<file path="src/rtl/bus_arbiter_pkg.sv">
// Shared encodings for the two-master data-bus arbiter.
// Optional feature macro: BUS_ARB_FIXED_PRIO_EN (see arb_pick / bus_arbiter).
package bus_arbiter_pkg;

    localparam logic [1:0] ST_IDLE = 2'd0;
    localparam logic [1:0] ST_GNT0 = 2'd1;
    localparam logic [1:0] ST_GNT1 = 2'd2;

    localparam logic [1:0] BHW_BYTE = 2'b00;
    localparam logic [1:0] BHW_HALF = 2'b01;
    localparam logic [1:0] BHW_WORD = 2'b10;

    localparam int MAX_BURST_DEF = 8;
    localparam int CNT_W_DEF     = 8;

    typedef struct packed {
        logic [31:0] addr;
        logic [31:0] wdata;
        logic        we;
        logic [1:0]  bhw;
    } bus_req_t;

endpackage

</file>
<file path="src/rtl/arb_pick.sv">
// Combinational 2-way picker shared by the idle and release arbitration paths.
// BUS_ARB_FIXED_PRIO_EN: master 0 wins every contention instead of round-robin.
module arb_pick
    import bus_arbiter_pkg::*;
(
    input  logic req0,
    input  logic req1,
    input  logic rr_last,
    output logic valid,
    output logic sel
);

    assign valid = req0 | req1;

`ifdef BUS_ARB_FIXED_PRIO_EN
    logic unused_rr;
    assign unused_rr = rr_last;
    assign sel       = ~req0;
`else
    // On contention the master that was not served last wins.
    assign sel = (req0 & req1) ? ~rr_last : req1;
`endif

endmodule

</file>
<file path="src/rtl/bus_arbiter.sv">
// Two-master round-robin data-bus arbiter with locked bursts capped at MAX_BURST.
// BUS_ARB_FIXED_PRIO_EN selects fixed priority (master 0 wins contention).
module bus_arbiter
    import bus_arbiter_pkg::*;
#(
    parameter int MAX_BURST = MAX_BURST_DEF,
    parameter int CNT_W     = CNT_W_DEF
) (
    input  logic        clk,
    input  logic        reset,
    input  logic        m0_req,
    input  logic        m1_req,
    input  logic        m0_lock,
    input  logic        m1_lock,
    input  logic [31:0] m0_addr,
    input  logic [31:0] m1_addr,
    input  logic [31:0] m0_wdata,
    input  logic [31:0] m1_wdata,
    input  logic        m0_we,
    input  logic        m1_we,
    input  logic [1:0]  m0_bhw,
    input  logic [1:0]  m1_bhw,
    output logic        m0_gnt,
    output logic        m1_gnt,
    output logic        m0_ready,
    output logic        m1_ready,
    output logic [31:0] m0_rdata,
    output logic [31:0] m1_rdata,
    output logic [31:0] DAddr,
    output logic [31:0] DWrData,
    output logic        DWe,
    output logic [1:0]  BHW,
    input  logic [31:0] DRdData,
    output logic [1:0]  state_dbg
);

    localparam logic [CNT_W-1:0] CAP = CNT_W'(MAX_BURST - 1);

    logic [1:0]       state, state_n;
    logic             rr_last, rr_n;
    logic [CNT_W-1:0] burst_cnt, cnt_n;

    logic pick_valid, pick_sel;

    arb_pick u_pick (
        .req0    (m0_req),
        .req1    (m1_req),
        .rr_last (rr_last),
        .valid   (pick_valid),
        .sel     (pick_sel)
    );

    logic own_req, own_lock, oth_req, arb;

    always_comb begin
        state_n  = state;
        rr_n     = rr_last;
        cnt_n    = burst_cnt;
        arb      = 1'b0;
        own_req  = (state == ST_GNT1) ? m1_req  : m0_req;
        own_lock = (state == ST_GNT1) ? m1_lock : m0_lock;
        oth_req  = (state == ST_GNT1) ? m0_req  : m1_req;
        case (state)
            ST_GNT0, ST_GNT1: begin
                if (own_req && own_lock && (burst_cnt < CAP || !oth_req)) begin
                    if (burst_cnt != '1)
                        cnt_n = burst_cnt + CNT_W'(1);
                end else if (own_req && own_lock) begin
                    // Cap reached with the other side waiting: hand over directly,
                    // so fixed priority cannot re-grant the capped master.
                    state_n = (state == ST_GNT0) ? ST_GNT1 : ST_GNT0;
                    rr_n    = (state == ST_GNT0);
                    cnt_n   = '0;
                end else begin
                    arb = 1'b1;
                end
            end
            default: arb = 1'b1;
        endcase
        if (arb) begin
            cnt_n = '0;
            if (pick_valid) begin
                state_n = pick_sel ? ST_GNT1 : ST_GNT0;
                rr_n    = pick_sel;
            end else begin
                state_n = ST_IDLE;
            end
        end
    end

    always_ff @(posedge clk) begin
        if (reset) begin
            state     <= ST_IDLE;
            rr_last   <= 1'b1;
            burst_cnt <= '0;
        end else begin
            state     <= state_n;
            rr_last   <= rr_n;
            burst_cnt <= cnt_n;
        end
    end

    assign state_dbg = state;
    assign m0_gnt    = (state == ST_GNT0);
    assign m1_gnt    = (state == ST_GNT1);

    // A transfer happens only while granted and requesting, never during reset.
    assign m0_ready = m0_gnt & m0_req & ~reset;
    assign m1_ready = m1_gnt & m1_req & ~reset;
    assign m0_rdata = m0_ready ? DRdData : 32'd0;
    assign m1_rdata = m1_ready ? DRdData : 32'd0;

    bus_req_t m0_bus, m1_bus, sel_bus;

    assign m0_bus = '{addr: m0_addr, wdata: m0_wdata, we: m0_we, bhw: m0_bhw};
    assign m1_bus = '{addr: m1_addr, wdata: m1_wdata, we: m1_we, bhw: m1_bhw};

    always_comb begin
        sel_bus = '0;
        if (m0_gnt)
            sel_bus = m0_bus;
        else if (m1_gnt)
            sel_bus = m1_bus;
    end

    assign DAddr   = sel_bus.addr;
    assign DWrData = sel_bus.wdata;
    assign BHW     = sel_bus.bhw;
    assign DWe     = (m0_ready & m0_we) | (m1_ready & m1_we);

endmodule

</file>
<file path="config.mk">
export PLATFORM = ihp-sg13g2
export DESIGN_NAME = bus_arbiter
export DESIGN_NICKNAME = d
export VERILOG_FILES = /design/src/rtl/bus_arbiter_pkg.sv /design/src/rtl/arb_pick.sv /design/src/rtl/bus_arbiter.sv
export SDC_FILE = /design/constraint.sdc
export NUM_CORES = 1
export LEC_CHECK = 0
export BUFFER_PORTS_ARGS = -buffer_cell sg13g2_buf_2
export CAP_MARGIN = 5
export CORE_ASPECT_RATIO = 0.75
export CORE_UTILIZATION = 33
export CTS_BUF_LIST = sg13g2_buf_8
export CTS_CLUSTER_SIZE = 5
export DETAILED_ROUTE_END_ITERATION = 10
export PLACE_DENSITY = 0.87
export SLEW_MARGIN = 25
export SYNTH_ARGS = -nofsm -noshare
export SYNTH_HDL_FRONTEND = slang
export SYNTH_HIERARCHICAL = 1
export SYNTH_SLANG_ARGS = --single-unit
</file>
<file path="constraint.sdc">
create_clock -name clk -period 1.3 [get_ports clk]
set_clock_uncertainty 0.05 [all_clocks]
set_input_delay 0.065 -clock clk [delete_from_list [all_inputs] [get_ports clk]]
set_output_delay 0.065 -clock clk [all_outputs]
set_load 0.05 [all_outputs]
</file>
==> out/metrics.csv, run 1 <==
metric,value,unit
fin_util,71.3,%
crit_family,buffers and inverters,
critPathMaxStageDelay,200,ps
fillCellCount,455,
chipHeight,119,µm
ys_ff_latch,11,
coreArea,8880,µm²
rr_endpoint,state_dbg[1]$_SDFFE_PP0P_,
grt_pass1_vias,3151,
synthXorXnorAreaFrac,1.39,%
final_layout_size_suffix_gt1_share,56.5,%
drc,0,
hold_buffers,0,
htreeDepth,1,
p_leak,0.216,µW
tritoncts,done,
antenna_left,0,
vdd_drop_max,0.00417,V
slew_violations,0,
netlist_instances,301,
worstSetupPathType,flop to output pin,
required,1190,ps
synth_top_cell_by_area,a22oi_1,
dr.pass1.iters,4,
r2r_slack,80,ps
final_common_cell,buf_2,
die_x,147,µm
clkTransAtPathRegs,30,ps
drtIter0Drc,246,
finalHoldViolCount,0,
wl_per_cell,30.3,µm
min_path_cells,2,
initial_core_util,35.3,%
synth_area,3130,µm²
grt.overflow.total,0,
die_area,17600,µm²
grtUsageTotal,13.5,%
power.total,1720,µW
cts.sinks,11,
powerDensity,271,nW/µm²
synth_area_leaders,"a22oi_1 24%, and2_1 19%, dfrbpq_1 17%",
period_share,96.1,%
diodes,0,
cp_data_arrival_time,1130,ps
via_per_inst,5.40,
synth-simple-area-share,31.4,%
register_area,543,µm²
end_kind,output pin,
grt_max_degree,9,
num_io_pins,309,
multiInputGateArea,2000,µm²
routabilityCongestion,0.635,
rsz0062_at_grt,yes,
grt_antenna_before_repair,0,
startpoint_type,flop,
muxShareOfSynthArea,1.16,%
cts_root_buffer,buf_8,
worst-path-stages,7,
rows,21,
ys_types,30,
final_cell_mix,"312 x buf_2, 71 x inv_1, 68 x a22oi_1",
fin_crit,1250,ps
outcome,finished clean,
clk_latency,130,ps
synth_ff_type,dfrbpq_1,
grt_pass1_wl,25900,µm
worst_pin_slew,224,ps
nets,810,
nWellTaps,0,
portBuffers,308,
hp-class,input port to flop,
crit_path_max_fanout,8,
synth_comb_area_leader,simple AND/OR/NAND/NOR gates,
drv_fanout,0,
tns,0,ps
numCtsBuffers,3,
hold_end,state_dbg[1]$_SDFFE_PP0P_,
area.growth.synth_to_final,102,%
reg2regPathDepth,7,
dpl.hpwl,17300,µm
cp_num_buf_inv,5,
setup_viol,0,
worstPathCellList,nor2b_2 > buf_4 > buf_4 > buf_2 > a22oi_1 > inv_1 > buf_2,
synth-warning-count,4,
timing.rr.start,state_dbg[1]$_SDFFE_PP0P_,
ctsLongestPathBuffers,2,
worstHoldStart,reset,
routed_wl,19300,µm
synth_compound_area_share,28.9,%
ys_seq_area_share,17.2,%
yosys.area.top_type_share,23.6,%
routed-via-count,3442,
maxSlewHeadroom,91.0,%
slowest_stage,dfrbpq_2,
syn_avg_cell_area,10.4,µm²
drv_cap,0,
max_freq,0.801,GHz
## layout make-up
cell class,instances,share of cell area (%)
clock buffers,3,1.12
clock inverters,1,0.0860
inverters,70,6.02
multi-input cells,192,31.7
flip-flops and latches,11,8.57
tie cells,11,1.26
repair buffers,349,51.3
## layer usage
metal / wire, µm / up-vias / GRT usage (%)
Metal1: - / 1666 / -
Metal5: 87 / - / 0.244
Metal2: 9080 / 1561 / 33.1
Metal4: 1430 / 6 / 0.824
Metal3: 8680 / 209 / 21.6
## cell usage after synthesis (2+ instances only)
cell type and n:
a21oi_1 10, nand4_1 2, nand3_1 7, o21ai_1 7, or3_1 2, mux2_1 2, nor2_1 2, inv_1 70
and3_1 6, nor2b_2 2, and4_1 2, buf_4 2, and2_1 64, nand3b_1 3, buf_2 4, xor2_1 2
buf_1 20, dfrbpq_1 11, nand2_1 5, a22oi_1 68
## stage by stage
| stage | setup WS (ps) | cells | hold slack (ps) | area (µm²) |
|---|---|---|---|---|
| floorplan | 60.6 | 311 | 67.7 | 3240 |
| global placement | 123 | 632 | 162 | 6100 |
| detailed placement | 48.3 | 632 | 163 | 6100 |
| CTS | 5.69 | 636 | 30.3 | 6190 |
| global route | -25.2 | 637 | 39.2 | 6330 |
| finish | 51.2 | 637 | 31.4 | 6330 |
## worst max path at each step
stage                                          from                        end  slack (ps)
after floorplan           state_dbg[1]$_SDFFE_PP0P_               m1_rdata[22]          60
after CTS                 state_dbg[0]$_SDFFE_PP0P_                DWrData[23]           6
after global placement    state_dbg[1]$_SDFFE_PP0P_                  DAddr[10]         120
after global routing      state_dbg[1]$_SDFFE_PP0P_  state_dbg[1]$_SDFFE_PP0P_         -30
final                     state_dbg[0]$_SDFFE_PP0P_                  DAddr[21]          50
after detailed placement  state_dbg[1]$_SDFFE_PP0P_                   DAddr[9]          50
## logic make-up (layout without fill, tap and decap cells)
kind of cell	count (synthesis)	after routing
XOR/XNOR	3	3
multiplexers	2	2
other	1	11
buffers and inverters	97	423
flip-flops	11	11
AO/OA/AOI/OAI	86	86
AND/OR/NAND/NOR	101	101
## registers in the layout, summed over array words and instances (netlist names)
name and cells:
state_dbg 2, rr_last 1, burst_cnt 8
## power breakdown
group / internal, µW / switching (µW)
combinational: 361 / 618
sequential: 471 / 5.76
clock: 172 / 87.2
total: 1000 / 711
## repair_timing
| action | 4_1_cts | 5_1_grt |
|---|---|---|
| resized for setup | 10 | 31 |
| hold endpoints to repair | 0 | 0 |
| setup buffers | 0 | 1 |
| setup endpoints to repair | 48 | 90 |
| pin swaps | 0 | 1 |
| cloned | 0 | 0 |
No activity file was read; power rests on OpenSTA's default activity.
==> run 2: changes to the inputs <==
- CORE_UTILIZATION: 33 -> 35
- CTS_BUF_LIST: sg13g2_buf_8 -> not set
- MAX_ROUTING_LAYER: not set -> Metal4
- PLACE_DENSITY: 0.87 -> 0.91
- clock period: 1.3 -> 1.5 ns (I/O delays scaled with it)
==> out/metrics.csv, run 2 (same netlist as run 1, synthesis figures left out) <==
metric,value,unit,change
outcome,finished clean,,
crit_family,buffers and inverters,,
slew_violations,0,,unchanged
largest_register,burst_cnt,,
final_layout_size_suffix_gt1_share,51.7,%,-4.9 points
via_per_inst,5.38,,-0.44%
dpl.hpwl,17200,µm,-0.49%
critPathMaxStageDelay,210,ps,about the same
ctsLongestPathBuffers,2,,unchanged
coreArea,8650,µm²,-2.6%
die_area,16900,µm²,-4.2%
end_kind,output pin,,
nWellTaps,0,,unchanged
drv_fanout,0,,unchanged
required,1370,ps,+180 ps
cts_root_buffer,buf_4,,
routed-via-count,3416,,-0.76%
crit_path_max_fanout,8,,unchanged
tritoncts,done,,
p_leak,0.208,µW,-3.7%
powerDensity,225,nW/µm²,-17%
portBuffers,308,,unchanged
diodes,0,,unchanged
intPower,771,µW,-23%
die_x,144,µm,-2.2%
final_cell_mix,"319 x buf_2, 71 x inv_1, 68 x a22oi_1",,
multiInputGateArea,1970,µm²,-1.6%
drtIter0Drc,220,,-11%
p_comb_share,59.4,%,+2.3 points
p_seq_share,29.7,%,+1.9 points
htreeDepth,1,,unchanged
wl_per_cell,29.5,µm,-2.5%
fillCellCount,448,,-1.5%
grt_pass1_wl,26400,µm,+1.8%
slowest_stage,dfrbpq_1,,
period_share,92.7,%,
nets,808,,-0.25%
sw_frac_of_total,44.1,%,+2.7 points
initial_core_util,36.2,%,+0.93 points
vdd_drop_max,0.00437,V,+4.7%
routed_wl,18700,µm,-2.8%
power.total,1380,µW,-20%
chipHeight,117,µm,-2.0%
crit_top_cell,buf_2,,
final_common_cell,buf_2,,
setup_viol,0,,unchanged
p_clk_share,10.9,%,-4.2 points
register_area,539,µm²,-0.67%
worstPathCellList,nor2b_2 > buf_2 > buf_2 > buf_2 > a22oi_1 > inv_1 > buf_2,,
area.growth.synth_to_final,95.6,%,
num_io_pins,309,,unchanged
cts.sinks,11,,unchanged
rsz0062_at_grt,no,,
cp_data_arrival_time,1260,ps,+130 ps
fin_crit,1390,ps,
max_freq,0.719,GHz,
maxSlewHeadroom,91.5,%,+0.40 points
grt_max_degree,9,,unchanged
hp-class,input port to flop,,
grt_pass1_vias,3121,,-0.95%
grtUsageTotal,19.8,%,+6.2 points
grt.overflow.total,0,,unchanged
rows,21,,unchanged
power.switching,608,µW,-14%
drv_cap,0,,unchanged
grt_antenna_before_repair,0,,unchanged
numCtsBuffers,3,,unchanged
clkTransAtPathRegs,50,ps,+20 ps
largest_reg_flops,8,,unchanged
routabilityCongestion,1.01,,+59%
finalHoldViolCount,0,,unchanged
drc,0,,unchanged
dr.pass1.iters,4,,unchanged
cp_num_buf_inv,5,,unchanged
worstSetupPathType,flop to output pin,,
clk_latency,170,ps,+40 ps
startpoint_type,flop,,
tns,0,ps,unchanged
antenna_left,0,,unchanged
worst_pin_slew,214,ps,-10.1 ps
run 2: changes by cell type in the layout (fill, tap and decap cells not counted), sizes merged:
cell,before,now
buf,352,349
dlygate4sd3,0,1
run 2: what timing repair did:
action	CTS	global route
gates resized for setup	2	11
hold buffers	1	0
setup endpoints to repair	6	38
hold endpoints to repair	1	0
setup buffers	0	3
run 2: layer usage:
layer,wire length (µm),vias up,global-route usage (%)
Metal5,0,-,-
Metal2,9240,1590,36.0
Metal4,1120,0,0.331
Metal3,8400,160,22.1
Metal1,-,1666,-
run 2: path summary, 6_finish.rpt:
kind                             start                        end  slack (ps)  cells past startpoint
max          state_dbg[0]$_SDFFE_PP0P_                  DAddr[14]         110                      7
min                            m1_lock  state_dbg[0]$_SDFFE_PP0P_         150                      4
max reg2reg  state_dbg[0]$_SDFFE_PP0P_  state_dbg[0]$_SDFFE_PP0P_         190                      7
min reg2reg  burst_cnt[7]$_SDFFE_PP0P_  burst_cnt[7]$_SDFFE_PP0P_         290                      2
run 2: cell type report:
class	instances	share of cell area, %
clock buffer	3	0.711
inverter	70	6.22
clock inverter	1	0.0889
sequential	11	8.80
timing repair buffer	347	50.7
tie	11	1.30
multi-input combinational	192	32.2
run 2: stage by stage:
step,instances,utilization [%],hold slack [ps],setup WS [ps],instance area [µm²]
floorplan,311,-,77.7,7.59,3200
global placement,627,69.6,169,242,6020
detailed placement,627,69.6,173,161,6020
CTS,632,70.4,139,4.34,6090
global route,635,70.8,153,5.51,6130
finish,635,70.8,153,110,6130
run 2: power by group through the flow:
stage | registers [µW] | logic [µW] | clock network, µW
2_1_floorplan | 420 | 458 | 0
3_3_place_gp | 414 | 787 | 0
3_5_place_dp | 415 | 804 | 0
4_1_cts | 409 | 808 | 158
5_1_grt | 410 | 865 | 166
6_report | 410 | 819 | 150
run 2: worst min-delay path, delay by kind of cell:
family | cells | cell delay [ps]
and+or+nand+nor | 2 | 150
AOI/OAI and AO/OA | 1 | 60
buffers and inverters | 1 | 60
==> run 3: changes to the inputs <==
- BUFFER_PORTS_ARGS: -buffer_cell sg13g2_buf_2 -> -buffer_cell sg13g2_buf_4
==> out/metrics.csv, run 3 (same netlist as run 1, synthesis figures left out) <==
metric,value,unit,change
dr.pass1.iters,5,,+1
cp_num_buf_inv,7,,+2
drtIter0Drc,311,,+41%
period_share,95.4,%,+2.7 points
largest_reg_flops,8,,unchanged
placed_cells,633,,+0.96%
timing.rr.start,state_dbg[1]$_SDFFE_PP0P_,,
finalNonFillerCells,642,,+1.1%
crit_path_max_fanout,7,,-1
routed-via-count,3620,,+6.0%
worst_pin_slew,221,ps,+7.08 ps
worstPathCellList,dlygate4sd3_1 > buf_4 > inv_1 > and3_2 > buf_1 > buf_1 > a22oi_1 > inv_1 > buf_4,,
worstHoldStart,m1_lock,,
tritoncts,done,,
area.growth.synth_to_final,151,%,
coreArea,8650,µm²,unchanged
worst-path-stages,9,,+2
ctsLongestPathBuffers,2,,unchanged
antenna_left,0,,unchanged
fin_area,7860,µm²,+28%
drv_fanout,0,,unchanged
placed_area,7740,µm²,+29%
final_layout_size_suffix_gt1_share,51.6,%,-0.096 points
grt_antenna_before_repair,0,,unchanged
routabilityCongestion,0.920,,-9.1%
dpl.hpwl,20400,µm,+19%
rr_endpoint,burst_cnt[2]$_SDFFE_PP0P_,,
busiest_layer,Metal2,,
grt_pass1_wl,31100,µm,+18%
via_per_inst,5.64,,+4.8%
hp-class,input port to flop,,
routed_wl,22100,µm,+18%
p_leak,0.161,µW,-22%
num_io_pins,309,,unchanged
globalRoutemetal4Util,1.10,%,+0.77 points
use_metal2,42.8,%,+6.8 points
clk_latency,170,ps,about the same
drv_cap,0,,unchanged
drc,0,,unchanged
cp_data_arrival_time,1310,ps,+50 ps
grt_max_degree,9,,unchanged
setup_viol,0,,unchanged
finalHoldViolCount,0,,unchanged
startpoint_type,input port,,
diodes,0,,unchanged
nets,815,,+0.87%
power.total,1570,µW,+14%
required,1370,ps,about the same
cts.sinks,11,,unchanged
grt.overflow.total,0,,unchanged
slowest_stage,dlygate4sd3_1,,
tns,0,ps,unchanged
clkTransAtPathRegs,40,ps,about the same
numCtsBuffers,3,,unchanged
metal3_usage,27.2,%,+5.0 points
maxSlewHeadroom,91.2,%,-0.28 points
htreeDepth,1,,unchanged
wl_per_cell,34.4,µm,+16%
grtUsageTotal,24.0,%,+4.3 points
powerDensity,200,nW/µm²,-11%
critPathMaxStageDelay,370,ps,+160 ps
initial_core_util,36.2,%,unchanged
chipHeight,117,µm,unchanged
fin_crit,1430,ps,+40.8 ps
reg2regPathDepth,8,,+1
vdd_drop_max,0.00854,V,+96%
die_x,144,µm,unchanged
max_freq,0.699,GHz,-2.9%
final_common_cell,buf_4,,
slew_violations,0,,unchanged
rows,21,,unchanged
grt_pass1_vias,3328,,+6.6%
nWellTaps,0,,unchanged
hold_end,state_dbg[0]$_SDFFE_PP0P_,,
die_area,16900,µm²,unchanged
end_kind,output pin,,
worstSetupPathType,input port to output pin,,
crit_start,reset,,
portBuffers,308,,unchanged
crit_family,buffers and inverters,,
holdWs,131,ps,-21.1 ps
final_cell_mix,"311 x buf_4, 71 x inv_1, 68 x a22oi_1",,
r2r_slack,160,ps,-30 ps
min_path_cells,4,,unchanged
outcome,finished clean,,
cts_root_buffer,buf_4,,
largest_register,burst_cnt,,
==> run 3: cell types whose count changed in the layout (fill, tap and decap cells not counted) <==
cell / previous run / this run
buf_1: 27 / 31
buf_2: 319 / 14
buf_4: 3 / 311
==> run 3: worst reg2reg max path, stage delays in order (launching register included) <==
cell      delay (ps)
dfrbpq_1         210
nor2b_2          180
buf_1            100
buf_1             70
nand3_1           90
buf_1            130
o21ai_1          120
nand3_1          150
a21oi_1          100
==> run 3: power breakdown <==
group	internal (µW)	switching [µW]
registers	406	4.95
logic	465	557
clock network	75.5	61.3
==> run 3: worst max path at each step <==
stage	to	slack, ps
after floorplan	m0_rdata[22]	8
after global placement	state_dbg[1]$_SDFFE_PP0P_	250
after detailed placement	DAddr[11]	170
after CTS	DAddr[26]	3
after global routing	DAddr[25]	-7
final	DWe	70
==> run 3: metrics by stage <==
stage,setup WS [ps],util (%)
after floorplan,7.59,-
after global placement,254,89.5
after detailed placement,174,89.5
after CTS,2.88,90.3
after global routing,-7.42,90.9
final,69.3,90.9
==> run 3: repair_timing <==
item                       in CTS  in global routing
setup buffers                   0                  4
hold endpoints to repair        1                  0
gates resized for setup         2                 13
pin swaps                       0                  1
gates cloned                    0                  0
hold buffers                    1                  0
setup endpoints to repair       8                 52
==> run 3: routing by layer <==
layer | part of all wire (%) | wire length, µm
Metal2 | 47 | 10400
Metal3 | 46 | 10100
Metal4 | 7.1 | 1560
Metal5 | 0 | 0
==> run 3: cell type report <==
type | count | area, µm²
flip-flops and latches | 11 | 539
clock inverters | 1 | 5.44
tie cells | 11 | 79.8
inverters | 70 | 381
multi-input cells | 192 | 1970
fillers | 274 | 791
clock buffers | 3 | 43.5
repair buffers | 354 | 4840
